## src/rtl/ccip_arb_pkg.sv

```systemverilog
// Shared definitions for the CCI-P channel 0 read arbiter.
//   - MDATA_ID_W: number of mdata bits that carry the requester ID.
//   - Local copies of the CCI-P header enums and the C0 request header
//     struct. Only the fields this block drives are modelled.
//   - build_rd_hdr(): builds a single-line RDLINE_I request header on VA
//     from a cache-line address and a requester ID.
package ccip_arb_pkg;

  localparam int MDATA_ID_W = 4;
  localparam int CL_ADDR_W  = 42;

  typedef enum logic [1:0] {
    eVC_VA  = 2'h0,
    eVC_VL0 = 2'h1,
    eVC_VH0 = 2'h2,
    eVC_VH1 = 2'h3
  } t_ccip_vc;

  typedef enum logic [1:0] {
    eCL_LEN_1 = 2'h0,
    eCL_LEN_2 = 2'h1,
    eCL_LEN_4 = 2'h3
  } t_ccip_clLen;

  typedef enum logic [3:0] {
    eREQ_RDLINE_I = 4'h0,
    eREQ_RDLINE_S = 4'h1
  } t_ccip_c0_req;

  typedef logic [CL_ADDR_W-1:0] t_ccip_clAddr;
  typedef logic [15:0]          t_ccip_mdata;

  typedef struct packed {
    t_ccip_vc     vc_sel;
    t_ccip_clLen  cl_len;
    t_ccip_c0_req req_type;
    logic [5:0]   rsvd0;
    t_ccip_clAddr address;
    t_ccip_mdata  mdata;
  } t_ccip_c0_ReqMemHdr;

  // Fixed header fields for every read this block issues.
  localparam t_ccip_vc     RD_VC_SEL   = eVC_VA;
  localparam t_ccip_clLen  RD_CL_LEN   = eCL_LEN_1;
  localparam t_ccip_c0_req RD_REQ_TYPE = eREQ_RDLINE_I;

  function automatic t_ccip_c0_ReqMemHdr build_rd_hdr(
    input t_ccip_clAddr          addr,
    input logic [MDATA_ID_W-1:0] id
  );
    t_ccip_c0_ReqMemHdr h;
    h          = '0;
    h.vc_sel   = RD_VC_SEL;
    h.cl_len   = RD_CL_LEN;
    h.req_type = RD_REQ_TYPE;
    h.address  = addr;
    h.mdata    = t_ccip_mdata'(id);
    return h;
  endfunction

endpackage

```

## src/rtl/rr_arbiter.sv

```systemverilog
// Round-robin arbiter with a registered rotation pointer.
//   clk, rst  : clock, synchronous active-high reset (clears the pointer)
//   req_i     : N request lines
//   en_i      : grant enable; no grant while low
//   advance_i : a grant was consumed this cycle; pointer moves past it
//   gnt_o     : one-hot grant (zero when nothing is granted)
//   idx_o     : binary index of the granted requester
module rr_arbiter #(
  parameter int N     = 4,
  parameter int IDX_W = (N > 1) ? $clog2(N) : 1
) (
  input  logic             clk,
  input  logic             rst,
  input  logic [N-1:0]     req_i,
  input  logic             en_i,
  input  logic             advance_i,
  output logic [N-1:0]     gnt_o,
  output logic [IDX_W-1:0] idx_o
);

  logic [IDX_W-1:0] rr_ptr_q;
  logic [IDX_W-1:0] rr_ptr_d;

  // Search upward from rr_ptr with wrap-around; first valid wins.
  always_comb begin
    int               j;
    logic [IDX_W-1:0] jj;
    logic             found;
    gnt_o = '0;
    idx_o = '0;
    found = 1'b0;
    j     = 0;
    jj    = '0;
    for (int k = 0; k < N; k++) begin
      j = int'(rr_ptr_q) + k;
      if (j >= N) j = j - N;
      jj = IDX_W'(j);
      if (en_i && !found && req_i[jj]) begin
        gnt_o[jj] = 1'b1;
        idx_o     = jj;
        found     = 1'b1;
      end
    end
  end

  always_comb begin
    rr_ptr_d = rr_ptr_q;
    if (advance_i) begin
      rr_ptr_d = (idx_o == IDX_W'(N - 1)) ? '0 : idx_o + 1'b1;
    end
  end

  always_ff @(posedge clk) begin
    if (rst) rr_ptr_q <= '0;
    else     rr_ptr_q <= rr_ptr_d;
  end

endmodule

```

## src/rtl/ccip_c0_rd_arbiter.sv

```systemverilog
// Shares CCI-P TX channel 0 (memory reads) among NUM_REQ requesters.
// Round-robin grant, throttled by c0TxAlmFull and an outstanding-read
// credit limit. The requester ID rides in mdata[3:0] and routes the
// matching RX channel 0 response back as a one-hot strobe.
//   clk, rst         : pClk, synchronous active-high reset
//   req_valid/addr   : per-requester read request (addr slice i -> req i)
//   req_ready        : one-hot grant; handshake = valid & ready
//   c0_alm_full      : rx.c0TxAlmFull
//   c0_tx_*          : tx.c0 valid / hdr.address / hdr.mdata (1-cycle latency)
//   c0_rx_*          : RDLINE response valid / mdata / data
//   rsp_valid/data   : one-hot routed response strobe and shared data
//   outstanding      : reads in flight
//   err              : sticky error (response with nothing in flight or bad ID)
module ccip_c0_rd_arbiter
  import ccip_arb_pkg::*;
#(
  parameter int NUM_REQ         = 4,
  parameter int MAX_OUTSTANDING = 64,
  parameter int ADDR_W          = 42
) (
  input  logic                      clk,
  input  logic                      rst,
  input  logic [NUM_REQ-1:0]        req_valid,
  input  logic [NUM_REQ*ADDR_W-1:0] req_addr,
  output logic [NUM_REQ-1:0]        req_ready,
  input  logic                      c0_alm_full,
  output logic                      c0_tx_valid,
  output logic [ADDR_W-1:0]         c0_tx_addr,
  output logic [15:0]               c0_tx_mdata,
  input  logic                      c0_rx_rsp_valid,
  input  logic [15:0]               c0_rx_mdata,
  input  logic [511:0]              c0_rx_data,
  output logic [NUM_REQ-1:0]        rsp_valid,
  output logic [511:0]              rsp_data,
  output logic [7:0]                outstanding,
  output logic                      err
);

  localparam int       IDX_W   = (NUM_REQ > 1) ? $clog2(NUM_REQ) : 1;
  localparam logic [7:0] MAX_CNT = 8'(MAX_OUTSTANDING);

  logic                     can_issue;
  logic [NUM_REQ-1:0]       gnt;
  logic [IDX_W-1:0]         gnt_idx;
  logic                     hs;
  logic [ADDR_W-1:0]        addr_sel;
  t_ccip_c0_ReqMemHdr       hdr_d;

  logic                     tx_valid_q, tx_valid_d;
  logic [ADDR_W-1:0]        tx_addr_q,  tx_addr_d;
  logic [15:0]              tx_mdata_q, tx_mdata_d;
  logic [7:0]               cnt_q,      cnt_d;
  logic                     err_q,      err_d;
  logic [NUM_REQ-1:0]       rsp_valid_q, rsp_valid_d;
  logic [511:0]             rsp_data_q,  rsp_data_d;

  logic [MDATA_ID_W-1:0]    rx_id;
  logic                     rx_id_ok;
  logic                     unused_bits;

  assign can_issue = !c0_alm_full && (cnt_q < MAX_CNT) && !rst;

  rr_arbiter #(
    .N     (NUM_REQ),
    .IDX_W (IDX_W)
  ) u_rr (
    .clk       (clk),
    .rst       (rst),
    .req_i     (req_valid),
    .en_i      (can_issue),
    .advance_i (hs),
    .gnt_o     (gnt),
    .idx_o     (gnt_idx)
  );

  // The arbiter only grants valid requesters, so any grant is a handshake.
  assign req_ready = gnt;
  assign hs        = |gnt;

  always_comb begin
    addr_sel = '0;
    for (int i = 0; i < NUM_REQ; i++) begin
      if (gnt[i]) addr_sel = req_addr[i*ADDR_W +: ADDR_W];
    end
  end

  assign hdr_d = build_rd_hdr(t_ccip_clAddr'(addr_sel), MDATA_ID_W'(gnt_idx));

  // Issue stage: the header registers hold their value when idle.
  always_comb begin
    tx_valid_d = hs;
    tx_addr_d  = tx_addr_q;
    tx_mdata_d = tx_mdata_q;
    if (hs) begin
      tx_addr_d  = ADDR_W'(hdr_d.address);
      tx_mdata_d = hdr_d.mdata;
    end
  end

  assign rx_id    = c0_rx_mdata[MDATA_ID_W-1:0];
  assign rx_id_ok = ({1'b0, rx_id} < (MDATA_ID_W + 1)'(NUM_REQ));

  // Credit counter and sticky error. A response with nothing in flight
  // is a protocol error and must not underflow the counter.
  always_comb begin
    cnt_d = cnt_q;
    err_d = err_q;
    case ({hs, c0_rx_rsp_valid})
      2'b10: if (cnt_q < MAX_CNT) cnt_d = cnt_q + 8'd1;
      2'b01: begin
        if (cnt_q == 8'd0) err_d = 1'b1;
        else               cnt_d = cnt_q - 8'd1;
      end
      2'b11: if (cnt_q == 8'd0) err_d = 1'b1;
      default: ;
    endcase
    if (c0_rx_rsp_valid && !rx_id_ok) err_d = 1'b1;
  end

  // Response routing stage.
  always_comb begin
    rsp_valid_d = '0;
    rsp_data_d  = rsp_data_q;
    if (c0_rx_rsp_valid && rx_id_ok) begin
      rsp_valid_d[rx_id] = 1'b1;
      rsp_data_d         = c0_rx_data;
    end
  end

  always_ff @(posedge clk) begin
    if (rst) begin
      tx_valid_q  <= 1'b0;
      tx_addr_q   <= '0;
      tx_mdata_q  <= '0;
      cnt_q       <= '0;
      err_q       <= 1'b0;
      rsp_valid_q <= '0;
      rsp_data_q  <= '0;
    end else begin
      tx_valid_q  <= tx_valid_d;
      tx_addr_q   <= tx_addr_d;
      tx_mdata_q  <= tx_mdata_d;
      cnt_q       <= cnt_d;
      err_q       <= err_d;
      rsp_valid_q <= rsp_valid_d;
      rsp_data_q  <= rsp_data_d;
    end
  end

  assign c0_tx_valid = tx_valid_q;
  assign c0_tx_addr  = tx_addr_q;
  assign c0_tx_mdata = tx_mdata_q;
  assign rsp_valid   = rsp_valid_q;
  assign rsp_data    = rsp_data_q;
  assign outstanding = cnt_q;
  assign err         = err_q;

  // Fixed header fields are implied by the channel; only address and
  // mdata leave this block. Upper rx mdata bits carry no routing info.
  assign unused_bits = ^{hdr_d.vc_sel, hdr_d.cl_len, hdr_d.req_type,
                         hdr_d.rsvd0, c0_rx_mdata[15:MDATA_ID_W]};

endmodule

```

## config.mk

```make
export PLATFORM = ihp-sg13g2
export DESIGN_NAME = ccip_c0_rd_arbiter
export DESIGN_NICKNAME = d
export VERILOG_FILES = /design/src/rtl/ccip_arb_pkg.sv /design/src/rtl/rr_arbiter.sv /design/src/rtl/ccip_c0_rd_arbiter.sv
export SDC_FILE = /design/constraint.sdc
export NUM_CORES = 1
export LEC_CHECK = 0
export BUFFER_PORTS_ARGS = -buffer_cell sg13g2_buf_2
export CORE_AREA = 20 20 427 430
export DETAILED_ROUTE_END_ITERATION = 8
export DIE_AREA = 0 0 447 450
export PLACE_DENSITY_LB_ADDON = 0.12
export SYNTH_ARGS = -nofsm -noshare
export SYNTH_HDL_FRONTEND = slang
export SYNTH_HIERARCHICAL = 1
export SYNTH_SLANG_ARGS = --single-unit
```

## constraint.sdc

```tcl
create_clock -name clk -period 7.4 [get_ports clk]
set_clock_uncertainty 0.05 [all_clocks]
set_input_delay 0.74 -clock clk [delete_from_list [all_inputs] [get_ports clk]]
set_output_delay 0.74 -clock clk [all_outputs]
set_load 0.05 [all_outputs]
```

==> results of run 1 <==
## synthesized netlist by cell type, types with 8 or more instances
library cell and instances:
buf_1 119, nor4_1 8, nor3_1 52, o21ai_1 15, a221oi_1 86, buf_8 23
nor2b_1 45, a21oi_1 526, buf_2 94, inv_1 8, dfrbpq_1 572, nor2_1 57
nand2_1 1035
## layout make-up
class / instances / area [sq um] / area share (%)
Sequential cell: 572 / 28000 / 42.3
Timing Repair Buffer: 1581 / 13800 / 20.8
Clock inverter: 1 / 10.9 / 0.0165
Inverter: 10 / 68.9 / 0.104
Clock buffer: 97 / 4400 / 6.65
Tie cell: 586 / 4250 / 6.43
Multi-Input combinational cell: 1873 / 15600 / 23.6
## kinds of logic after synthesis
logic type                Yosys count  synth area share, %
and+or+nand+nor                  1231                 20.2
AOI/OAI and AO/OA                 640                 13.7
DFF                               572                 60.7
buffers and inverters             252                 5.30
other                               3               0.0472
xor gates and xnor gates            2               0.0629
## flip-flops by register name (all words and copies together) (netlist names)
register and count:
c0_tx_addr 42, c0_tx_mdata 2, c0_tx_valid 1, err 1, outstanding 8, rsp_data 512, rsp_valid 4, u_rr/rr_ptr_q 2
## power by group
group	switching (W)	total, W	internal, W
Sequential	0.0000463	0.00439	0.00434
Combinational	0.000528	0.000781	0.000252
Clock	0.00101	0.00292	0.00190
Total	0.00159	0.00809	0.00650
## critical path: cells and delay by family
family,cells,cell delay (ns)
AO/OA/AOI/OAI,4,0.65
buffers and inverters,5,0.87
AND/OR/NAND/NOR,5,1.19
## through the flow
stage,hold slack [ns],power [W],instance area (sq um),utilization [%]
2_1_floorplan,0.328,0.00488,50400,-
5_1_grt,0.258,0.00831,66200,40.2
4_1_cts,0.245,0.00812,66200,40.2
3_5_place_dp,0.238,0.00520,61800,37.6
3_3_place_gp,0.235,0.00520,61800,37.6
6_report,0.244,0.00809,66200,40.2
## per-layer routing
layer   track usage (%)  routed length [microns]  up-vias
Metal3             17.7                    79100      351
Metal4           0.0912                     2900        2
Metal2             25.2                    88600    11500
Metal1                -                        -    12900
Metal5                0                       49        -
## how the worst min path moves through the flow
stage,slack (ns),end,start,cells after the start
after floorplan,0.33,u_rr/rr_ptr_q[0],u_rr/rr_ptr_q[0],2
after global placement,0.24,rsp_data[391],rsp_data[391],2
after detailed placement,0.24,rsp_data[164],rsp_data[164],2
after CTS,0.24,rsp_data[164],rsp_data[164],2
after global routing,0.26,rsp_data[444],rsp_data[444],2
final,0.24,rsp_data[230],rsp_data[230],2
==> results.md, run 1 <==
- Total gr overflow: 0
- PD cells: 122 nW/um^2
- Share of Yosys cell area claimed by the top area cell type: between 60% and 70%
- Filler instances: about 11000
- Sequential area share after synthesis: between 60% and 70%
- Row cnt: about 110
- Post-synthesis register bit count: around 570
- DRT Wirelength: between 150000 and 200000 microns
- Synthesized cell area: approximately 46000 sq um
- Finish-stage setup viols: 0
- Critical Path End: c0_tx_addr[2]
- Violated checks: max-fanout violations
- Final worst setup slack: roughly 4.1 ns
- Tightest Hold Check Type: reg -> reg
- Routed vias/inst: between 5 and 6
- DR vias: 24700
- CP Max Fanout: 8
- Nets@finish: 5417
- Worst VDD drop: around 5.6 mV
- Die W: between 400 and 500 microns
- DP Worst Slack: 3.77 ns
- Yosys warnings: 4
- CTS tree: built
- Worst path cell trace: buf_2, nor4_1, inv_1, nor4_1, a22oi_1, o21ai_1, nor2b_1, buf_1, buf_1, buf_1, a221oi_1, nor3_1, a221oi_1, nor2_1
- Total clock sinks: between 500 and 600
- 1st-pass router iterations: 5
- Overall Global Routing Usage: between 10% and 20%
- Dpl cells: roughly 4600
- Setup_tns: 0 ns
- Htree depth: 4
- Worst-Margin Slew: approximately 0.58 ns
- MaxCap Viol Count: 0
- Core box area: 164000 sq um
- Post-synth top flop: dfrbpq_1
- Cts bufs inserted: 89
- Final std cells w/o fill: 4720
- Cell count after synthesis: 2700
- R2R Path End: c0_tx_addr[2]
- Worst skew pair latency: roughly 0.33 ns
- Gpl congestion: around 0.66
- CP Launch Type: input port
- Most frequent cells in the layout: buf_2 (1265), nand2_1 (1035), dfrbpq_1 (572), tiehi (572), a21oi_1 (526)
- Crit Path Class: in -> reg
- Tcrit/Tclk final: between 40 and 50%
- Slew headroom: a little under 80%
- Reg clk slew, reported paths: 0.02 ns
- Max-fanout violation count: 1
- Synth unique cells: 36
- DIE AREA: roughly 200000 sq um
- Status: finished with violations
- CTS resizes: 0
- Number of port buffers: about 1300
- Dominant cells by area after synthesis: dfrbpq_1 (61%), nand2_1 (16%), a21oi_1 (10%), a221oi_1 (2.7%), buf_1 (1.9%)
- Fmax achieved: between 300 and 400 MHz
- Final Hold Violating Endpoints: 0
- Setup crit end kind: flop
- RSZ-0062 raised after global routing: false
- Share of cells above drive strength 1: between 20% and 30%
- Layout area overhead: 43.4%
- Reg2Reg Launch Point: outstanding[6]
- Clk root buf: buf_16
- Routed Antenna Nets: 0
- Setup bufs post-CTS: 0
- Initial core utilization: ~28%
- Commonest non-fill, non-tap cell in the layout: buf_2
- Crit path max-delay cell type: nor4_1
- Initial antenna violation count: 0
- # hold bufs at CTS: 0
- Worst Setup SP: rst
- HPWL after DPL: between 100000 and 150000 microns
- Tap cell count: 0
- Antenna diode count: 0
- Number of global-route vias before repair: between 20000 and 30000
- Max incr delay on CP: approximately 0.45 ns
- Min Tclk post-route: approximately 3.3 ns
- DR WL/cell: approximately 36 microns
- Pin count of the biggest net entering global routing: 17
- IO Pins: 1292
- Leakage: approximately 6400 nW
- Most used cell, CP: buf_1
- Initial DRC Count: around 1300
- Global-route wire length before repair: ~230000 microns
- Worst Path Required: roughly 7.6 ns
- Flop2flop setup slack: ~4.3 ns
- Final Slew Violations: 0
- Syn Area/Cell: around 17 sq um
- Residual DRC: 0
- Chip Height: between 400 and 500 microns
- Area leader, netlist: dfrbpq_1
- R2R depth: 13
- Clock buffer depth: 3
- Arr. time, crit path: roughly 3.4 ns
(Power assumes the default switching activity.)
==> run 2: changes to the inputs <==
Clock period 7.4 ns to 2.86 ns, I/O delays scaled along.
==> run 2 against run 1 <==
The run still ends with max-fanout violations unresolved. Hold slack worse by 0.17 ns. Sequential cell count unchanged. Cell count grew 8.1%. Count of clock-buffer cells in the layout unchanged. Sequential share of layout area fell by 3.5 points. Register-to-register slack worse by 3.9 ns. Clock power grew to 2.6 times the previous value. Largest power group unchanged. Highest routed layer unchanged.
==> results.md, run 2 (same netlist as run 1, synthesis figures left out) <==
- Status: finished with violations
- RSZ-0062 raised after global routing: false
- Worst hold path startpoint: c0_rx_data[485]
- Worst Path Required: 3.02 ns (-4.54 ns)
- Setup bufs post-CTS: 0 (unchanged)
- CP Launch Type: flop
- CTS tree: built
- Setup crit end kind: flop
- Final Slew Violations: 0 (unchanged)
- Gpl congestion: 0.664 (+0.50%)
- DIE AREA: 201000 sq um (unchanged)
- DR WL/cell: 34.5 microns (-4.7%)
- Final std cells w/o fill: 5100 (+8.1%)
- Worst Setup SP: u_rr/rr_ptr_q[1]
- Initial antenna violation count: 0 (unchanged)
- HPWL after DPL: 148000 microns (+0.84%)
- Total clock sinks: 572 (unchanged)
- Slew headroom: 81.5% (+4.4 points)
- Arr. time, crit path: 2.61 ns (-0.83 ns)
- Clock buffer depth: 3 (unchanged)
- Largest register FFs: 512 (unchanged)
- Flop2flop setup slack: 0.41 ns (-3.89 ns)
- Antenna diode count: 0 (unchanged)
- Final Hold Violating Endpoints: 0 (unchanged)
- R2R depth: 11 (-2)
- PD cells: 295 nW/um^2 (+140%)
- Overall Global Routing Usage: 10.9% (+0.31 points)
- Global-route wire length before repair: 240000 microns (+4.0%)
- Initial DRC Count: 1430 (+7.4%)
- Critical Path End: c0_tx_addr[0]
- Layout area overhead: 56.3%
- Worst skew pair latency: 0.33 ns (about the same)
- Violated checks: max-fanout violations
- IO Pins: 1292 (unchanged)
- Pin count of the biggest net entering global routing: 17 (unchanged)
- Tap cell count: 0 (unchanged)
- Htree depth: 4 (unchanged)
- R2R Path End: c0_tx_addr[0]
- Clk root buf: buf_16
- Tcrit/Tclk final: 85.6%
- Number of port buffers: 1265 (unchanged)
- Share of cells above drive strength 1: 27.4% (-1.8 points)
- Leakage: 6200 nW (-3.6%)
- Number of global-route vias before repair: 27700 (+7.2%)
- Chip Height: 450 microns (unchanged)
- Most frequent cells in the layout: buf_2 (1280), nand2_1 (1035), dfrbpq_1 (572), tiehi (572), a21oi_1 (526)
- Setup_tns: 0 ns (unchanged)
- MaxCap Viol Count: 0 (unchanged)
- Core box area: 164000 sq um (unchanged)
- Finish-stage setup viols: 0 (unchanged)
- CP Max Fanout: 8 (unchanged)
- Initial core utilization: 28.1% (unchanged)
- Min Tclk post-route: approximately 2.4 ns
- Worst-Margin Slew: 0.464 ns (-0.111 ns)
- Reg2Reg Launch Point: u_rr/rr_ptr_q[1]
- Worst VDD drop: 9.14 mV (+62%)
- Reg clk slew, reported paths: 0.03 ns (about the same)
- Cts bufs inserted: 89 (unchanged)
- Tightest Hold Check Type: in -> reg
- Fmax achieved: about 400 MHz
- Commonest non-fill, non-tap cell in the layout: buf_2
- CTS resizes: 0 (unchanged)
- Residual DRC: 0 (unchanged)
- DR vias: 26600 (+7.4%)
- Crit Path Class: reg -> reg
- Routed vias/inst: 5.21 (-0.60%)
- DRT Wirelength: 176000 microns (+3.0%)
- # hold bufs at CTS: 336 (+336)
- Nets@finish: 5797 (+7.0%)
- Row cnt: 107 (unchanged)
- Dpl cells: 4661 (+0.84%)
- Routed Antenna Nets: 0 (unchanged)
- Max-fanout violation count: 1 (unchanged)
- 1st-pass router iterations: 5 (unchanged)
- Total gr overflow: 0 (unchanged)
- Die W: 447 microns (unchanged)
-- run 2: changes by cell type in the layout (fill, tap and decap cells not counted), sizes merged --
cell | before | now
dlygate4sd3 | 0 | 341
buf | 1678 | 1717
-- run 2: routing by layer --
metal   global-route usage [%]  up-vias  wire length [microns]
Metal3                    18.1      505                  80600
Metal1                       -    13600                      -
Metal5                       0        -                     11
Metal4                  0.0580        2                   3850
Metal2                    26.1    12400                  91200
-- run 2: where the power goes --
group	total, W	internal (W)	switching [W]
clock network	0.00753	0.00493	0.00260
registers	0.0114	0.0112	0.000122
logic	0.00236	0.000914	0.00144
total	0.0213	0.0171	0.00417
-- run 2: how the worst min path moves through the flow --
stage | to | depth (start not counted)
finish | rsp_data[485] | 3
global route | rsp_data[12] | 3
CTS | rsp_data[273] | 3
detailed placement | rsp_data[481] | 2
global placement | rsp_data[18] | 2
floorplan | u_rr/rr_ptr_q[0] | 1
-- run 2: area by class of cell --
class,count,area [sq um]
sequential,572,28000
timing repair buffer,1961,19700
tie,586,4250
clock buffer,97,4400
clock inverter,1,10.9
multi-input combinational,1873,15600
inverter,10,68.9
fill,10200,92300
-- run 2: stage by stage --
step | util, % | hold slack (ns) | instance area (sq um) | power, W | worst slack, ns
2_1_floorplan | - | 0.292 | 50400 | 0.0126 | 0.119
3_3_place_gp | 37.8 | 0.236 | 62100 | 0.0135 | 0.296
3_5_place_dp | 37.8 | 0.239 | 62100 | 0.0135 | 0.272
4_1_cts | 43.8 | 0.000217 | 72000 | 0.0213 | 0.428
6_report | 43.9 | 0.0740 | 72100 | 0.0213 | 0.410
5_1_grt | 43.9 | 0.00116 | 72100 | 0.0218 | 0.250
-- run 2: worst max-delay path, stage by stage (launching register included) --
cell	delay [ns]
dfrbpq_1	0.24
buf_1	0.17
nor4_1	0.08
a22oi_1	0.21
a221oi_1	0.08
a21o_1	0.21
nor4_2	0.44
buf_1	0.20
buf_1	0.20
buf_1	0.22
a221oi_1	0.12
nor2_1	0.08
==> run 3: changes to the inputs <==
Clock period 2.86 ns to 2.6 ns, I/O delays scaled along.
==> run 3 against run 2 <==
The flow still finishes with violations (max-fanout violations). Count of clock-buffer cells in the layout is the same. Via count increased by 2.5%. Cell count increased by 3.0%. Largest power group unchanged. Highest routed layer unchanged.
==> results.md, run 3 (same netlist as run 1, synthesis figures left out) <==
- Clk root buf: buf_16
- Tap cell count: 0 (unchanged)
- Commonest non-fill, non-tap cell in the layout: buf_2
- Cell-internal power: 0.0189 W (+11%)
- DR WL/cell: 33.8 microns (-1.9%)
- DRT Wirelength: 178000 microns (+1.1%)
- MaxCap Viol Count: 0 (unchanged)
- Worst path cell trace: dlygate4sd3_1, buf_2, nor4_2, buf_1, nand2_1, nor4_2, a22oi_1, a221oi_1, a21o_2, buf_1, buf_1, buf_2
- Metal2 wire length: 91600 microns (+0.35%)
- Min Tclk post-route: roughly 2.5 ns
- Number of global-route vias before repair: 28500 (+2.8%)
- Residual DRC: 0 (unchanged)
- Share of cells above drive strength 1: 26.5% (-0.85 points)
- Part of the power in registers: 53.1% (-0.4 points)
- Initial DRC Count: 1473 (+3.0%)
- Metal4 routed WL: 5380 microns (+40%)
- Most frequent cells in the layout: buf_2 (1276), nand2_1 (1035), dfrbpq_1 (572), tiehi (572), a21oi_1 (526)
- Htree depth: 4 (unchanged)
- Core box area: 164000 sq um (unchanged)
- Flop2flop setup slack: 0.32 ns (-0.09 ns)
- Total gr overflow: 0 (unchanged)
- Tcrit/Tclk final: 96.1%
- PD cells: 315 nW/um^2 (+6.8%)
- Finish-stage setup viols: 0 (unchanged)
- Most used cell, CP: buf_1
- Metal3 wire len: 80700 microns (about the same)
- Worst Path Required: 2.29 ns (-0.73 ns)
- CP Max Fanout: 8 (unchanged)
- CP Launch Type: input port
- Sw Share: 19.5% (-0.066 points)
- Largest register FFs: 512 (unchanged)
- IO Pins: 1292 (unchanged)
- DR vias: 27200 (+2.5%)
- Max incr delay on CP: 0.36 ns (-0.08 ns)
- Global-route wire length before repair: 245000 microns (+1.8%)
- Setup_tns: 0 ns (unchanged)
- Max-fanout violation count: 1 (unchanged)
- Worst hold path startpoint: c0_rx_data[6]
- Reg2Reg Launch Point: u_rr/rr_ptr_q[0]
- Layout area overhead: 61.9%
- Leakage: 6110 nW (-1.5%)
- Violated checks: max-fanout violations
- Gpl congestion: 0.657 (-1.1%)
- Slew headroom: 86.1% (+4.6 points)
- R2R depth: 14 (+3)
- Reg clk slew, reported paths: 0.02 ns (about the same)
- Row cnt: 107 (unchanged)
- Hold Crit Depth: 3 (unchanged)
- Final Slew Violations: 0 (unchanged)
- Die W: 447 microns (unchanged)
- Initial core utilization: 28.1% (unchanged)
- Fmax achieved: between 400 and 500 MHz
- Clock buffer depth: 3 (unchanged)
- Routed Antenna Nets: 0 (unchanged)
- Worst skew pair latency: 0.34 ns (about the same)
- Cts bufs inserted: 89 (unchanged)
- Overall Global Routing Usage: 11.0% (+0.14 points)
- End-of-flow core utilization: 45.4% (+1.6 points)
- Final Hold Violating Endpoints: 0 (unchanged)
- Initial antenna violation count: 0 (unchanged)
- Comb pwr share: 11.7% (+0.6 points)
- Crit path max-delay cell type: dlygate4sd3_1
- DIE AREA: 201000 sq um (unchanged)
- Worst VDD drop: 8.83 mV (-3.4%)
- Sw Pwr: 0.00459 W (+10%)
- End of the worst hold path: rsp_data[6]
- Arr. time, crit path: 2.19 ns (-0.42 ns)
- Clock power share: 35.1% (-0.3 points)
- R2R Path End: outstanding[5]
- Status: finished with violations
- Pin count of the biggest net entering global routing: 17 (unchanged)
- 1st-pass router iterations: 5 (unchanged)
- Worst-Margin Slew: 0.349 ns (-0.115 ns)
- Antenna diode count: 0 (unchanged)
- Routed vias/inst: 5.18 (-0.53%)
- Number of port buffers: 1265 (unchanged)
- Nets@finish: 5952 (+2.7%)
- Crit Path Class: in -> out
- Tightest Hold Check Type: in -> reg
- HPWL after DPL: 148000 microns (about the same)
- Total clock sinks: 572 (unchanged)
- CTS tree: built
- Setup crit end kind: primary output
- Chip Height: 450 microns (unchanged)
- Filler instances: 9989 (-1.9%)
[run 3: changes by cell type in the layout (fill, tap and decap cells not counted), sizes merged]
cell	delta
buf	-6
dlygate4sd3	+161
[run 3: critical path, delay by kind of cell]
kind	cells	cell delay, ns
AOI/OAI and AO/OA	3	0.46
and+or+nand+nor	3	0.36
buffers and inverters	6	1.11
[run 3: routing by layer]
| metal | up-vias | part of all wire [%] | GRT usage (%) |
|---|---|---|---|
| Metal4 | 8 | 3.0 | 0.296 |
| Metal1 | 13900 | - | - |
| Metal5 | - | 0.044 | 0 |
| Metal2 | 12700 | 52 | 26.6 |
| Metal3 | 581 | 45 | 18.1 |
[run 3: cell type report]
| class | instances | area [sq um] | share of cell area, % |
|---|---|---|---|
| inverters | 10 | 68.9 | 0.0923 |
| clock inverters | 1 | 10.9 | 0.0146 |
| repair buffers | 2116 | 22300 | 29.8 |
| flip-flops and latches | 572 | 28000 | 37.5 |
| clock buffers | 97 | 4400 | 5.89 |
| tie cells | 586 | 4250 | 5.69 |
| multi-input cells | 1873 | 15700 | 21.0 |
[run 3: power by group through the flow]
stage	sequential, W	combinational, W	clock (W)
after CTS	0.0125	0.00273	0.00838
after global placement	0.0126	0.00224	0
after global routing	0.0125	0.00295	0.00871
after floorplan	0.0131	0.000793	0
final	0.0125	0.00275	0.00826
after detailed placement	0.0126	0.00223	0
[run 3: stage by stage]
stage          total power, W  area (sq um)  instances  hold slack (ns)  setup WS (ns)
3_5_place_dp           0.0148         62000       4648            0.239         0.0377
2_1_floorplan          0.0139         50400       3283            0.266         0.0210
5_1_grt                0.0242         74700       5255          0.00162        -0.0232
6_report               0.0235         74700       5255           0.0772          0.102
4_1_cts                0.0236         74500       5238          0.00112         0.0266
3_3_place_gp           0.0148         62000       4648            0.236         0.0977
[run 3: repair_timing]
| action | 4_1_cts | 5_1_grt |
|---|---|---|
| hold buffers | 490 | 12 |
| setup buffers | 2 | 5 |
| endpoints found under the hold margin | 490 | 12 |
| setup endpoints to repair | 1 | 5 |
| resized for setup | 0 | 1 |
| pin swaps | 1 | 1 |
[run 3: worst max path at each step]
stage	depth (start not counted)	startpoint	to	slack, ns
after global routing	11	rst	req_ready[3]	-0.02
final	12	rst	req_ready[3]	0.10
after floorplan	15	rst	outstanding[5]	0.02
after global placement	14	rst	outstanding[3]	0.1
after detailed placement	14	rst	outstanding[5]	0.04
after CTS	12	rst	req_ready[3]	0.03
